`src/rtl/fetch_pkg.sv`:
```
// Shared Y86-64 fetch definitions: opcode and status codes, FSM encoding, opcode classifiers.
package fetch_pkg;

  localparam logic [3:0] ICODE_HALT   = 4'h0;
  localparam logic [3:0] ICODE_NOP    = 4'h1;
  localparam logic [3:0] ICODE_RRMOVQ = 4'h2;
  localparam logic [3:0] ICODE_IRMOVQ = 4'h3;
  localparam logic [3:0] ICODE_RMMOVQ = 4'h4;
  localparam logic [3:0] ICODE_MRMOVQ = 4'h5;
  localparam logic [3:0] ICODE_OPQ    = 4'h6;
  localparam logic [3:0] ICODE_JXX    = 4'h7;
  localparam logic [3:0] ICODE_CALL   = 4'h8;
  localparam logic [3:0] ICODE_RET    = 4'h9;
  localparam logic [3:0] ICODE_PUSHQ  = 4'hA;
  localparam logic [3:0] ICODE_POPQ   = 4'hB;

  localparam logic [2:0] STAT_AOK = 3'd1;
  localparam logic [2:0] STAT_HLT = 3'd2;
  localparam logic [2:0] STAT_ADR = 3'd3;
  localparam logic [2:0] STAT_INS = 3'd4;

  typedef enum logic [2:0] {
    StFetch0,
    StRegb,
    StConst,
    StDone,
    StStop
  } fetch_state_e;

  function automatic logic need_regids(input logic [3:0] icode);
    case (icode)
      ICODE_RRMOVQ, ICODE_IRMOVQ, ICODE_RMMOVQ, ICODE_MRMOVQ,
      ICODE_OPQ, ICODE_PUSHQ, ICODE_POPQ: return 1'b1;
      default: return 1'b0;
    endcase
  endfunction

  function automatic logic need_valC(input logic [3:0] icode);
    case (icode)
      ICODE_IRMOVQ, ICODE_RMMOVQ, ICODE_MRMOVQ, ICODE_JXX, ICODE_CALL: return 1'b1;
      default: return 1'b0;
    endcase
  endfunction

  function automatic logic instr_valid(input logic [3:0] icode, input logic [3:0] ifun);
    if (icode > ICODE_POPQ) return 1'b0;
    case (icode)
      ICODE_RRMOVQ, ICODE_JXX: return (ifun <= 4'd6);
      ICODE_OPQ:               return (ifun <= 4'd3);
      ICODE_RET:               return (ifun == 4'd0);
      default:                 return (ifun == 4'd0);
    endcase
  endfunction

endpackage

```
`src/rtl/y86_instr_class.sv`:
```
// Combinational opcode classifier: register-byte need, constant need and legality of icode/ifun.
module y86_instr_class
  import fetch_pkg::*;
(
  input  logic [3:0] icode_i,
  input  logic [3:0] ifun_i,
  output logic       need_regids_o,
  output logic       need_valc_o,
  output logic       valid_o
);

  assign need_regids_o = need_regids(icode_i);
  assign need_valc_o   = need_valC(icode_i);
  assign valid_o       = instr_valid(icode_i, ifun_i);

endmodule

```
`src/rtl/fetch_sequencer.sv`:
```
// Y86-64 multi-cycle fetch: byte-wide req/ack memory in, valid/ready instruction out.
// Optional FETCH_TIMEOUT_EN abandons a request left unacknowledged for TIMEOUT_CYCLES cycles.
module fetch_sequencer
  import fetch_pkg::*;
#(
  parameter logic [63:0] RESET_PC       = 64'h0,
  parameter int unsigned TIMEOUT_CYCLES = 16
) (
  input  logic        clk,
  input  logic        reset_n,
  output logic        mem_req,
  output logic [63:0] mem_addr,
  input  logic        mem_ack,
  input  logic [7:0]  mem_rdata,
  input  logic        mem_err,
  input  logic        pc_load,
  input  logic [63:0] pc_new,
  output logic        out_valid,
  input  logic        out_ready,
  output logic [3:0]  icode,
  output logic [3:0]  ifun,
  output logic [3:0]  rA,
  output logic [3:0]  rB,
  output logic [63:0] valC,
  output logic [63:0] valP,
  output logic [2:0]  stat
);

  fetch_state_e state_q;
  logic [63:0]  pc_q, target_q, valc_q, valp_q;
  logic [3:0]   off_q, icode_q, ifun_q, ra_q, rb_q;
  logic [2:0]   k_q, stat_q;
  logic         req_q, valid_q, drain_q;

  logic         timeout, ack_ev, err_ev, outstanding, restart;
  logic [63:0]  restart_pc, valp_calc;
  logic [3:0]   cls_icode, cls_ifun, ilen;
  logic         nr, nc, iv;

`ifdef FETCH_TIMEOUT_EN
  logic [31:0] wait_q;

  assign timeout = req_q && !mem_ack && (wait_q == TIMEOUT_CYCLES - 1);

  always_ff @(posedge clk or negedge reset_n) begin
    if (!reset_n) begin
      wait_q <= '0;
    end else if (!req_q || mem_ack || timeout) begin
      wait_q <= '0;
    end else begin
      wait_q <= wait_q + 32'd1;
    end
  end
`else
  logic unused_timeout_cfg;
  assign unused_timeout_cfg = ^TIMEOUT_CYCLES;
  assign timeout = 1'b0;
`endif

  // A timeout behaves like an ack carrying mem_err.
  assign ack_ev      = req_q && (mem_ack || timeout);
  assign err_ev      = req_q && ((mem_ack && mem_err) || timeout);
  assign outstanding = req_q && !ack_ev;

  assign restart    = (pc_load && !outstanding) || (drain_q && ack_ev);
  assign restart_pc = pc_load ? pc_new : target_q;

  // Opcode byte is classified straight off the bus; later bytes use the latched opcode.
  assign cls_icode = (state_q == StFetch0) ? mem_rdata[7:4] : icode_q;
  assign cls_ifun  = (state_q == StFetch0) ? mem_rdata[3:0] : ifun_q;

  y86_instr_class u_class (
    .icode_i       (cls_icode),
    .ifun_i        (cls_ifun),
    .need_regids_o (nr),
    .need_valc_o   (nc),
    .valid_o       (iv)
  );

  assign ilen      = 4'd1 + {3'b000, nr} + (nc ? 4'd8 : 4'd0);
  assign valp_calc = pc_q + {60'd0, ilen};

  always_ff @(posedge clk or negedge reset_n) begin
    if (!reset_n) begin
      state_q  <= StFetch0;
      pc_q     <= RESET_PC;
      target_q <= '0;
      off_q    <= '0;
      k_q      <= '0;
      req_q    <= 1'b0;
      valid_q  <= 1'b0;
      drain_q  <= 1'b0;
      icode_q  <= '0;
      ifun_q   <= '0;
      ra_q     <= '0;
      rb_q     <= '0;
      valc_q   <= '0;
      valp_q   <= '0;
      stat_q   <= STAT_AOK;
    end else if (restart) begin
      state_q <= StFetch0;
      pc_q    <= restart_pc;
      off_q   <= '0;
      k_q     <= '0;
      req_q   <= 1'b1;
      valid_q <= 1'b0;
      drain_q <= 1'b0;
      icode_q <= '0;
      ifun_q  <= '0;
      ra_q    <= '0;
      rb_q    <= '0;
      valc_q  <= '0;
      valp_q  <= '0;
      stat_q  <= STAT_AOK;
    end else if (pc_load) begin
      // Request in flight: keep it on the bus, remember where to go once it completes.
      drain_q  <= 1'b1;
      target_q <= pc_new;
    end else if (!drain_q) begin
      unique case (state_q)
        StFetch0: begin
          if (!req_q) begin
            req_q <= 1'b1;
          end else if (ack_ev) begin
            off_q  <= 4'd1;
            k_q    <= '0;
            ra_q   <= 4'hF;
            rb_q   <= 4'hF;
            valc_q <= '0;
            valp_q <= valp_calc;
            if (err_ev) begin
              icode_q <= ICODE_NOP;
              ifun_q  <= 4'h0;
              stat_q  <= STAT_ADR;
              state_q <= StDone;
              valid_q <= 1'b1;
              req_q   <= 1'b0;
            end else begin
              icode_q <= mem_rdata[7:4];
              ifun_q  <= mem_rdata[3:0];
              if (!iv) begin
                stat_q  <= STAT_INS;
                state_q <= StDone;
                valid_q <= 1'b1;
                req_q   <= 1'b0;
              end else begin
                stat_q <= (mem_rdata[7:4] == ICODE_HALT) ? STAT_HLT : STAT_AOK;
                if (nr) begin
                  state_q <= StRegb;
                end else if (nc) begin
                  state_q <= StConst;
                end else begin
                  state_q <= StDone;
                  valid_q <= 1'b1;
                  req_q   <= 1'b0;
                end
              end
            end
          end
        end
        StRegb: begin
          if (ack_ev) begin
            if (err_ev) begin
              icode_q <= ICODE_NOP;
              ifun_q  <= 4'h0;
              stat_q  <= STAT_ADR;
              state_q <= StDone;
              valid_q <= 1'b1;
              req_q   <= 1'b0;
            end else begin
              ra_q  <= mem_rdata[7:4];
              rb_q  <= mem_rdata[3:0];
              off_q <= off_q + 4'd1;
              if (nc) begin
                state_q <= StConst;
              end else begin
                state_q <= StDone;
                valid_q <= 1'b1;
                req_q   <= 1'b0;
              end
            end
          end
        end
        StConst: begin
          if (ack_ev) begin
            if (err_ev) begin
              icode_q <= ICODE_NOP;
              ifun_q  <= 4'h0;
              stat_q  <= STAT_ADR;
              state_q <= StDone;
              valid_q <= 1'b1;
              req_q   <= 1'b0;
            end else begin
              valc_q[{k_q, 3'b000} +: 8] <= mem_rdata;
              off_q <= off_q + 4'd1;
              k_q   <= k_q + 3'd1;
              if (k_q == 3'd7) begin
                state_q <= StDone;
                valid_q <= 1'b1;
                req_q   <= 1'b0;
              end
            end
          end
        end
        StDone: begin
          if (out_ready) begin
            valid_q <= 1'b0;
            if (stat_q == STAT_AOK) begin
              pc_q    <= valp_q;
              off_q   <= '0;
              req_q   <= 1'b1;
              state_q <= StFetch0;
            end else begin
              state_q <= StStop;
            end
          end
        end
        StStop: begin
          req_q <= 1'b0;
        end
        default: begin
          state_q <= StStop;
          req_q   <= 1'b0;
          valid_q <= 1'b0;
        end
      endcase
    end
  end

  assign mem_req   = req_q;
  assign mem_addr  = pc_q + {60'd0, off_q};
  assign out_valid = valid_q;
  assign icode     = icode_q;
  assign ifun      = ifun_q;
  assign rA        = ra_q;
  assign rB        = rb_q;
  assign valC      = valc_q;
  assign valP      = valp_q;
  assign stat      = stat_q;

endmodule

```
`config.mk`:
```
export PLATFORM = asap7
export DESIGN_NAME = fetch_sequencer
export DESIGN_NICKNAME = d
export VERILOG_FILES = /design/src/rtl/fetch_pkg.sv /design/src/rtl/y86_instr_class.sv /design/src/rtl/fetch_sequencer.sv
export SDC_FILE = /design/constraint.sdc
export NUM_CORES = 1
export LEC_CHECK = 0
export BUFFER_PORTS_ARGS = -buffer_cell BUFx4_ASAP7_75t_R
export CAP_MARGIN = 20
export CORE_MARGIN = 1
export CORE_UTILIZATION = 60
export CORNER = BC
export DETAILED_ROUTE_END_ITERATION = 12
export PLACE_DENSITY = 0.85
export RECOVER_POWER = 25
export SYNTH_ARGS = -nofsm -noshare
export SYNTH_HDL_FRONTEND = slang
export SYNTH_SLANG_ARGS = --single-unit
```
`constraint.sdc`:
```
# times in ps, capacitances in fF
create_clock -name clk -period 1680 [get_ports clk]
set_clock_uncertainty 15 [all_clocks]
set_input_delay 504 -clock clk [delete_from_list [all_inputs] [get_ports clk]]
set_output_delay 504 -clock clk [all_outputs]
set_load 10 [all_outputs]
```
# Word level (Yosys, flattened, before mapping)
# Index checks and enable logic that the tools add are counted.
[word_totals]
reg_bits = 288
in_bits = 78
out_inout_bits = 213
wordCells = 240
[classes]
addsub = 7
order_cmp = 3
n_eq_ne = 32
shift = 2
mux = 145
n_reduce_logical = 36
[ops]
columns = ["operator", "count"]
rows = [
  ["$mux 64", 20],
  ["$mux 4", 40],
  ["$add 64x4->64", 2],
  ["$pmux 64 s2", 1],
  ["$mux 3", 28],
  ["$bwmux 64", 1],
  ["$shift 8x8->64 const A", 1],
  ["$shiftx 8x8->64", 1],
  ["$mux 1", 40],
  ["$pmux 4 s2", 4],
  ["$ne 3x3->1 const B", 8],
  ["$reduce_and 7->1", 3],
  ["$reduce_and 9->1", 2],
  ["$eq 4x3->1 const B", 4],
  ["$pmux 3 s5", 1],
  ["$reduce_bool 2->1", 7],
  ["$eq 4x4->1 const B", 3],
  ["$pmux 3 s2", 2],
  ["$pmux 4 s3", 1],
  ["$reduce_and 10->1", 1],
  ["$reduce_and 5->1", 2],
  ["$reduce_bool 3->1", 3],
  ["$eq 4x2->1 const B", 2],
  ["$logic_not 4->1", 2],
  ["other kinds (30)", 46],
]

# Longest topological paths before layout
# Gate-level depths: netlist (run 1).
[depth]
ltp_word = 15
depth_mapped = 17
mapped_depth_nobuf = 14

# By module
# A second synthesis (run 1) with hierarchy kept.
[unflattened]
hier_cells = 1768
hier_area_um2 = 250.528
[modules_own_cells]
columns = ["mod", "n_inst", "cells_each", "area_each_um2", "seq_area_each_um2"]
rows = [
  ["fetch_sequencer", 1, 1748, 248.676, 109.175],
  ["y86_instr_class", 1, 20, 1.852, 0.000],
]

# Worst setup path before layout (run 1)
# OpenSTA, ideal clock, no wires.
[synth_path]
path_kind = "reg2out"
startpoint = "reg pc_q[0]"
endpoint = "out mem_addr[57]"
t_arrival_ps = 400.4
required_ps = 1161.0
path_slack_ps = 760.6
path_stages_with_launch = 15
n_path_buf = 2
cell_sequence = "DFFASRHQNx1 > OR2x2 > MAJx2 > MAJx2 > INVx1 > FAx1 > OR4x1 > BUFx6f > OR4x1 > BUFx6f > OR3x2 > OR4x2 > OR3x2 > OR3x1 > AOI21x1"
[synth_via]
elab_chain_len = 1
[synth_lines]
columns = ["item", "line", "source"]
rows = [
  ["start, declared", "fetch_sequencer.sv:30", "logic [63:0] pc_q, target_q, valc_q, valp_q;"],
  ["start signal, assigned", "fetch_sequencer.sv:102", "pc_q <= restart_pc;"],
  ["start signal, assigned", "fetch_sequencer.sv:209", "pc_q <= valp_q;"],
  ["$add 64x4->64", "fetch_sequencer.sv:231", "assign mem_addr = pc_q + {60'd0, off_q};"],
  ["end, declared", "fetch_sequencer.sv:12", "output logic [63:0] mem_addr,"],
]
# Every way passes these cells.

# Worst setup path in the final report (run 1)
[layout_path]
startpoint = "reg pc_q[0]"
endpoint = "out mem_addr[56]"
# Same word-level chain as after synthesis.

==> results of run 1 <==
-- registers in the layout, summed over array words and instances, names as in the netlist --
register,flops
valC,64
off_q,4
rB,4
pc_q,64
mem_req,1
out_valid,1
ifun,4
valP,64
k_q,3
state_q,3
rA,4
icode,4
target_q,64
stat,3
drain_q,1
-- through the flow --
stage / util (%) / worst slack, ps / cells / hold slack, ps / area, µm²
after floorplan: - / 760.6 / 2014 / 21.88 / 252.7
after global placement: 70.45 / 723.5 / 2327 / 23.13 / 277.4
after detailed placement: 70.45 / 719.7 / 2327 / 24.05 / 277.4
after CTS: 72.80 / 640.9 / 2389 / 24.33 / 286.7
after global routing: 72.76 / 626.2 / 2389 / 26.17 / 286.5
final: 72.76 / 637.9 / 2389 / 23.96 / 286.5
-- final cells by class --
type                       instances  area [µm²]
clock inverter                     1     0.07290
timing repair buffer             299       30.40
inverter                         237       10.37
tie                              288       12.60
clock buffer                      61       9.171
sequential                       288       109.2
multi-input combinational       1069       110.5
tap                              146       4.257
fill                            1944       107.3
-- cells in the mapped netlist (5+ instances only) --
cell type / n
AND2x2: 18
AND3x1: 27
AND4x1: 11
AO21x1: 143
AO22x1: 17
AO32x1: 114
AOI211x1: 24
AOI21x1: 19
BUFx2: 117
BUFx3: 10
BUFx6f: 5
DFFASRHQNx1: 288
INVx1: 237
NAND2x1: 156
NOR2x1: 72
OA211x2: 78
OA21x2: 85
OAI21x1: 18
OR2x2: 76
OR3x1: 72
OR4x1: 55
OR5x1: 15
XNOR2x2: 37
XOR2x2: 7
-- power groups by stage --
stage | Sequential, mW | Combinational (mW) | Clock [mW]
finish | 0.441 | 0.809 | 0.230
CTS | 0.438 | 0.800 | 0.231
floorplan | 0.402 | 0.682 | 0
global route | 0.445 | 0.830 | 0.239
global placement | 0.440 | 0.792 | 0
detailed placement | 0.442 | 0.798 | 0
-- final timing paths --
path	to	slack [ps]
max in group asynchronous	pc_q[8]$_DFFE_PN0P_	889
worst max-delay path	mem_addr[56]	638
min in group asynchronous	target_q[53]$_DFFE_PN0N_	455
worst min-delay path	off_q[3]$_DFFE_PN0P_	24
worst min register to register	off_q[3]$_DFFE_PN0P_	24
worst max register to register	valP[62]$_DFFE_PN0P_	1109
-- worst reg2reg max path: stages, from the launching register on --
cell and delay, ps:
DFFASRHQNx1 82, NAND3x1 72, AO21x1 34, AND2x2 21, AOI21x1 15, AO21x1 24, NOR2x1 12, FAx1 32
OR5x1 53, OR3x1 32, OR4x1 49, OR2x2 34, OR4x1 38, XOR2x2 29, AO22x1 15
-- per-layer routing --
layer  GRT usage (%)  part of all wire [%]  up-vias
M7                 0                     0        -
M1                 -                     -     6680
M4             6.442                    19      264
M5             3.565                   3.6        2
M6                 0                     0        0
M2             34.70                    30    10440
M3             29.46                    48     2108
-- cells by family (layout without fill, tap and decap cells) --
| kind of cell | after synthesis | after routing | synth area share (%) |
|---|---|---|---|
| XOR/XNOR | 44 | 44 | 2.938 |
| adder cells (fa/ha/maj) | 5 | 5 | 0.3642 |
| AO/OA/AOI/OAI | 506 | 506 | 23.20 |
| flip-flops | 288 | 288 | 45.45 |
| AND/OR/NAND/NOR | 514 | 514 | 19.49 |
| other | 1 | 288 | 0.01821 |
| buffers and inverters | 369 | 598 | 8.535 |
==> results_dict.tcl, run 1 <==
set metrics [dict create \
    outcome "complete, but fails checks" \
    failed_checks "max-capacitance violations, max-slew violations" \
    crit_path_max_incr_delay_ps 58 \
    cts_resized 0 \
    postCtsSetupRepairBufs 0 \
    cp.depth 13 \
    syn_to_final_growth_pct 19.29 \
    synthArstFlopShare_pct 100.0 \
    post-synth-top-area-cell "DFFASRHQNx1" \
    m2Wirelength_mm 1.839 \
    cp.required_ps 1161 \
    vias_per_cell 8.158 \
    clock.fmax_mhz 959.6 \
    min_from "off_q[3]$_DFFE_PN0P_" \
    synth_top_area_share_pct 45.45 \
    drc 0 \
    clk_pin_slew_ps 11 \
    core_area_um2 393.8 \
    mostFrequentLayoutCells "BUFx4, DFFASRHQNx1, TIEHIx1" \
    reg2reg_from "state_q[0]$_DFFE_PN0P_" \
    drt_iter0_markers 717 \
    crit_path_start "pc_q[0]$_DFFE_PN0P_" \
    relSlewSlack_pct -94.93 \
    cp_max_fo 8 \
    synth.avg_cell_area_um2 0.1391 \
    ys_ff_latch 288 \
    portBuffers 290 \
    layout_min_cycle_time_ps 1042 \
    p_comb_share_pct 54.7 \
    routed-wl-m3_mm 2.946 \
    cts_tree "done" \
    p_clk_share_pct 15.6 \
    synth_top_flop_cell "DFFASRHQNx1" \
    io_pins 291 \
    drive_above_1_share_pct 30.23 \
    cp-start-kind "register" \
    rsz0062_at_grt "false" \
    grt_use_total_pct 15.02 \
    grt_pass1_wl_mm 9.348 \
    intPower_mw 0.8101 \
    place.gp.congestion 0.6026 \
    p_sw_mw 0.6698 \
    criticalPathCategory "reg -> out" \
    worst_path_max_delay_cell "DFFASRHQNx1" \
    path_buf_inv 2 \
    drtAntennaViolNets 0 \
    cts_hold_buf 0 \
    num-nets-final 2299 \
    fin_total_pwr_mw 1.480 \
    synth_cell_types 38 \
    cts_buffers 35 \
    syn_inst 1727 \
    setup_viol 0 \
    hold_viol_final 0 \
    worstHoldPathCells 1 \
    initial_core_util_pct 60.99 \
    rows 73 \
    place_hpwl_mm 4.402 \
    syn_area_um2 240.2 \
    switching_share_pct 45.26 \
    dieWidth_um 22.01 \
    cp_top_family "simple AND/OR/NAND/NOR gates" \
    synth.area.top_cells "DFFASRHQNx1, NAND2x1, AO32x1" \
    seqPwrFrac_pct 29.8 \
    first_pass_iters 5 \
    grt_pass1_vias 17040 \
    cts_max_level 2 \
    drv_slew 335 \
    clk_latency_ps 73 \
    clockBufferDepth 3 \
    fin_crit_sh_pct 62.03 \
    grt_max_degree 153 \
    n_antenna_cell 0 \
    die_h_um 22.01 \
    cts_root_buffer "BUFx4" \
    crit_path_end_kind "output port" \
    tightest_slew_ps 623.8 \
    drv_cap 2 \
    via_count 19490 \
    cts.sinks 288 \
    setup_tns_ps 0 \
    synth_warnings 1 \
    worstPathCellList "OR2x2 -> MAJx2 -> MAJx2 -> INVx1 -> FAx1 -> OR4x1 -> OR4x1 -> OR3x2 -> OR4x2 -> OR3x2 -> OR3x1 -> AND2x4 -> BUFx4" \
    synth_seq_area_share_pct 45.45 \
    overflow 0 \
    routedWlPerCell_um 2.573 \
    hold_path_class "reg -> reg" \
    mostFrequentLayoutCell "BUFx4" \
    m4_length_mm 1.140 \
    p_leak_nw 145.8 \
    p_per_area_nw_per_um2 5165 \
    critPathArrivalTime_ps 523 \
    ff2ff_path_depth 14 \
    fp.dieArea_um2 484.3 \
    vdd_drop_max_v 0.001729 \
    drt-total-wl_mm 6.147 \
]
Note: power is estimated with default switching activity, not from simulation.
==> run 2: changes to the inputs <==
- CORE_UTILIZATION: 60 -> 53
- PLACE_DENSITY: 0.85 -> 0.79
- clock period: 1680 -> 870 ps (I/O delays scaled with it)
==> run 2 against run 1 <==
The run still ends with max-capacitance violations, max-slew violations unresolved; clock-buffer cell count decreased by 1; via count fell by 0.15%; final area rose by 0.25%; combinational power is 93% higher; utilization shrank 8.5 points; sequential power rose by 93%; final cell count is 0.54% higher; sequential share of layout area down 0.095 points; setup slack got worse by 570 ps.
==> results_dict.tcl, run 2 (synthesized netlist as in run 1, its figures left out) <==
set metrics [dict create \
    outcome "complete, but fails checks" \
    failed_checks "max-capacitance violations, max-slew violations" \
    seqPwrFrac_pct 29.9 \
    fp.dieArea_um2 542.3 \
    grt_use_total_pct 13.86 \
    ff2ff_path_depth 14 \
    routed-wl-m3_mm 3.100 \
    p_per_area_nw_per_um2 9891 \
    vdd_drop_max_v 0.004294 \
    tightest_slew_ps 461.8 \
    via_count 19460 \
    top_layer "M6" \
    first_pass_iters 4 \
    grt_pass1_wl_mm 9.587 \
    layout_min_cycle_time_ps 804.1 \
    setup_viol 0 \
    intPower_mw 1.542 \
    pre_cts_ws_ps 148.7 \
    n_antenna_cell 0 \
    drv_slew 210 \
    io_pins 291 \
    overflow 0 \
    mostFrequentLayoutCell "BUFx4" \
    r2r_end "valP[62]$_DFFE_PN0P_" \
    relSlewSlack_pct -44.31 \
    cp_max_fo 8 \
    cts_max_level 2 \
    grt_max_degree 109 \
    switching_share_pct 45.71 \
    reg2reg_from "state_q[2]$_DFFE_PN0P_" \
    portBuffers 290 \
    place.gp.congestion 0.6249 \
    r2r_slack_ps 298 \
    critPathArrivalTime_ps 528 \
    clock.fmax_mhz 1244 \
    rsz0062_at_grt "false" \
    initial_core_util_pct 53.74 \
    cts_tree "done" \
    hold_path_class "reg -> reg" \
    cp-start-kind "register" \
    min_from "off_q[3]$_DFFE_PN0P_" \
    drv_cap 2 \
    fin_util_pct 64.27 \
    criticalPathCategory "reg -> out" \
    p_leak_nw 146.2 \
    crit_path_end_kind "output port" \
    drt-total-wl_mm 6.398 \
    p_comb_share_pct 54.9 \
    vias_per_cell 8.102 \
    fin_crit_sh_pct 92.42 \
    place_hpwl_mm 4.627 \
    mostFrequentLayoutCells "BUFx4, DFFASRHQNx1, TIEHIx1" \
    hold_viol_final 0 \
    p_sw_mw 1.299 \
    cts_hold_buf 0 \
    clockBufferDepth 3 \
    m4_length_mm 1.046 \
    drtAntennaViolNets 0 \
    setup_ws_ps 65.94 \
    cts_resized 0 \
    clk_latency_ps 72 \
    syn_to_final_growth_pct 19.59 \
    p_clk_share_pct 15.2 \
    drc 0 \
    setup_tns_ps 0 \
    place_area_um2 278.6 \
    drive_above_1_share_pct 30.32 \
    clk_pin_slew_ps 13 \
    grt_pass1_vias 17210 \
    routedWlPerCell_um 2.664 \
    cts_buffers 35 \
    fin_cells 2402 \
    dieWidth_um 23.29 \
    drt_iter0_markers 578 \
    hold_end "off_q[3]$_DFFE_PN0P_" \
    cp.required_ps 594 \
    postCtsSetupRepairBufs 0 \
    rows 78 \
    worstHoldPathCells 1 \
    cts_root_buffer "BUFx4" \
    die_h_um 23.29 \
    final_area_um2 287.2 \
    num-nets-final 2304 \
    cts.sinks 288 \
    placed_cells 2342 \
    core_area_um2 446.9 \
    m2Wirelength_mm 1.985 \
]
## run 2: cell type report
class                           count  area (µm²)
Clock buffer                       60       8.865
Fill cell                        2364       159.7
Inverter                          237       10.37
Multi-Input combinational cell   1069       110.5
Sequential cell                   288       109.2
Tap cell                          156       4.549
Tie cell                          288       12.60
Timing Repair Buffer              304       31.20
## run 2: power groups by stage
stage               sequential, mW  clock, mW  combinational [mW]
global route                 0.859      0.448                1.61
global placement             0.849          0                1.54
detailed placement           0.853          0                1.55
CTS                          0.845      0.433                1.55
floorplan                    0.777          0                1.32
finish                       0.850      0.432                1.56
## run 2: how the worst max path moves through the flow
stage	from	end	slack, ps	cells past startpoint
global placement	pc_q[0]$_DFFE_PN0P_	mem_addr[56]	155	13
finish	pc_q[0]$_DFFE_PN0P_	mem_addr[63]	66	13
CTS	pc_q[0]$_DFFE_PN0P_	mem_addr[63]	68	13
floorplan	pc_q[0]$_DFFE_PN0P_	mem_addr[57]	194	14
detailed placement	pc_q[0]$_DFFE_PN0P_	mem_addr[63]	149	13
global route	pc_q[0]$_DFFE_PN0P_	mem_addr[63]	52	13
## run 2: stage by stage
stage | hold slack [ps] | power (mW)
after global routing | 24.93 | 2.915
final | 23.78 | 2.841
after floorplan | 21.88 | 2.094
after global placement | 23.19 | 2.385
after detailed placement | 23.73 | 2.403
after CTS | 23.98 | 2.832
## run 2: routing by layer
| metal | track usage [%] | vias to the layer above |
|---|---|---|
| M6 | 0 | 0 |
| M5 | 3.703 | 4 |
| M1 | - | 6688 |
| M3 | 27.60 | 1868 |
| M4 | 5.379 | 284 |
| M2 | 31.71 | 10620 |
| M7 | 0 | - |
## run 2: critical path, stage by stage, from the launching register on
cell and delay (ps):
DFFASRHQNx1 58, OR2x2 28, MAJx2 21, MAJx2 19
INVx1 9, FAx1 29, OR4x1 50, OR4x1 51
OR3x2 42, OR4x2 40, OR3x1 33, NOR2x1 12
XNOR2x2 26, BUFx4 25
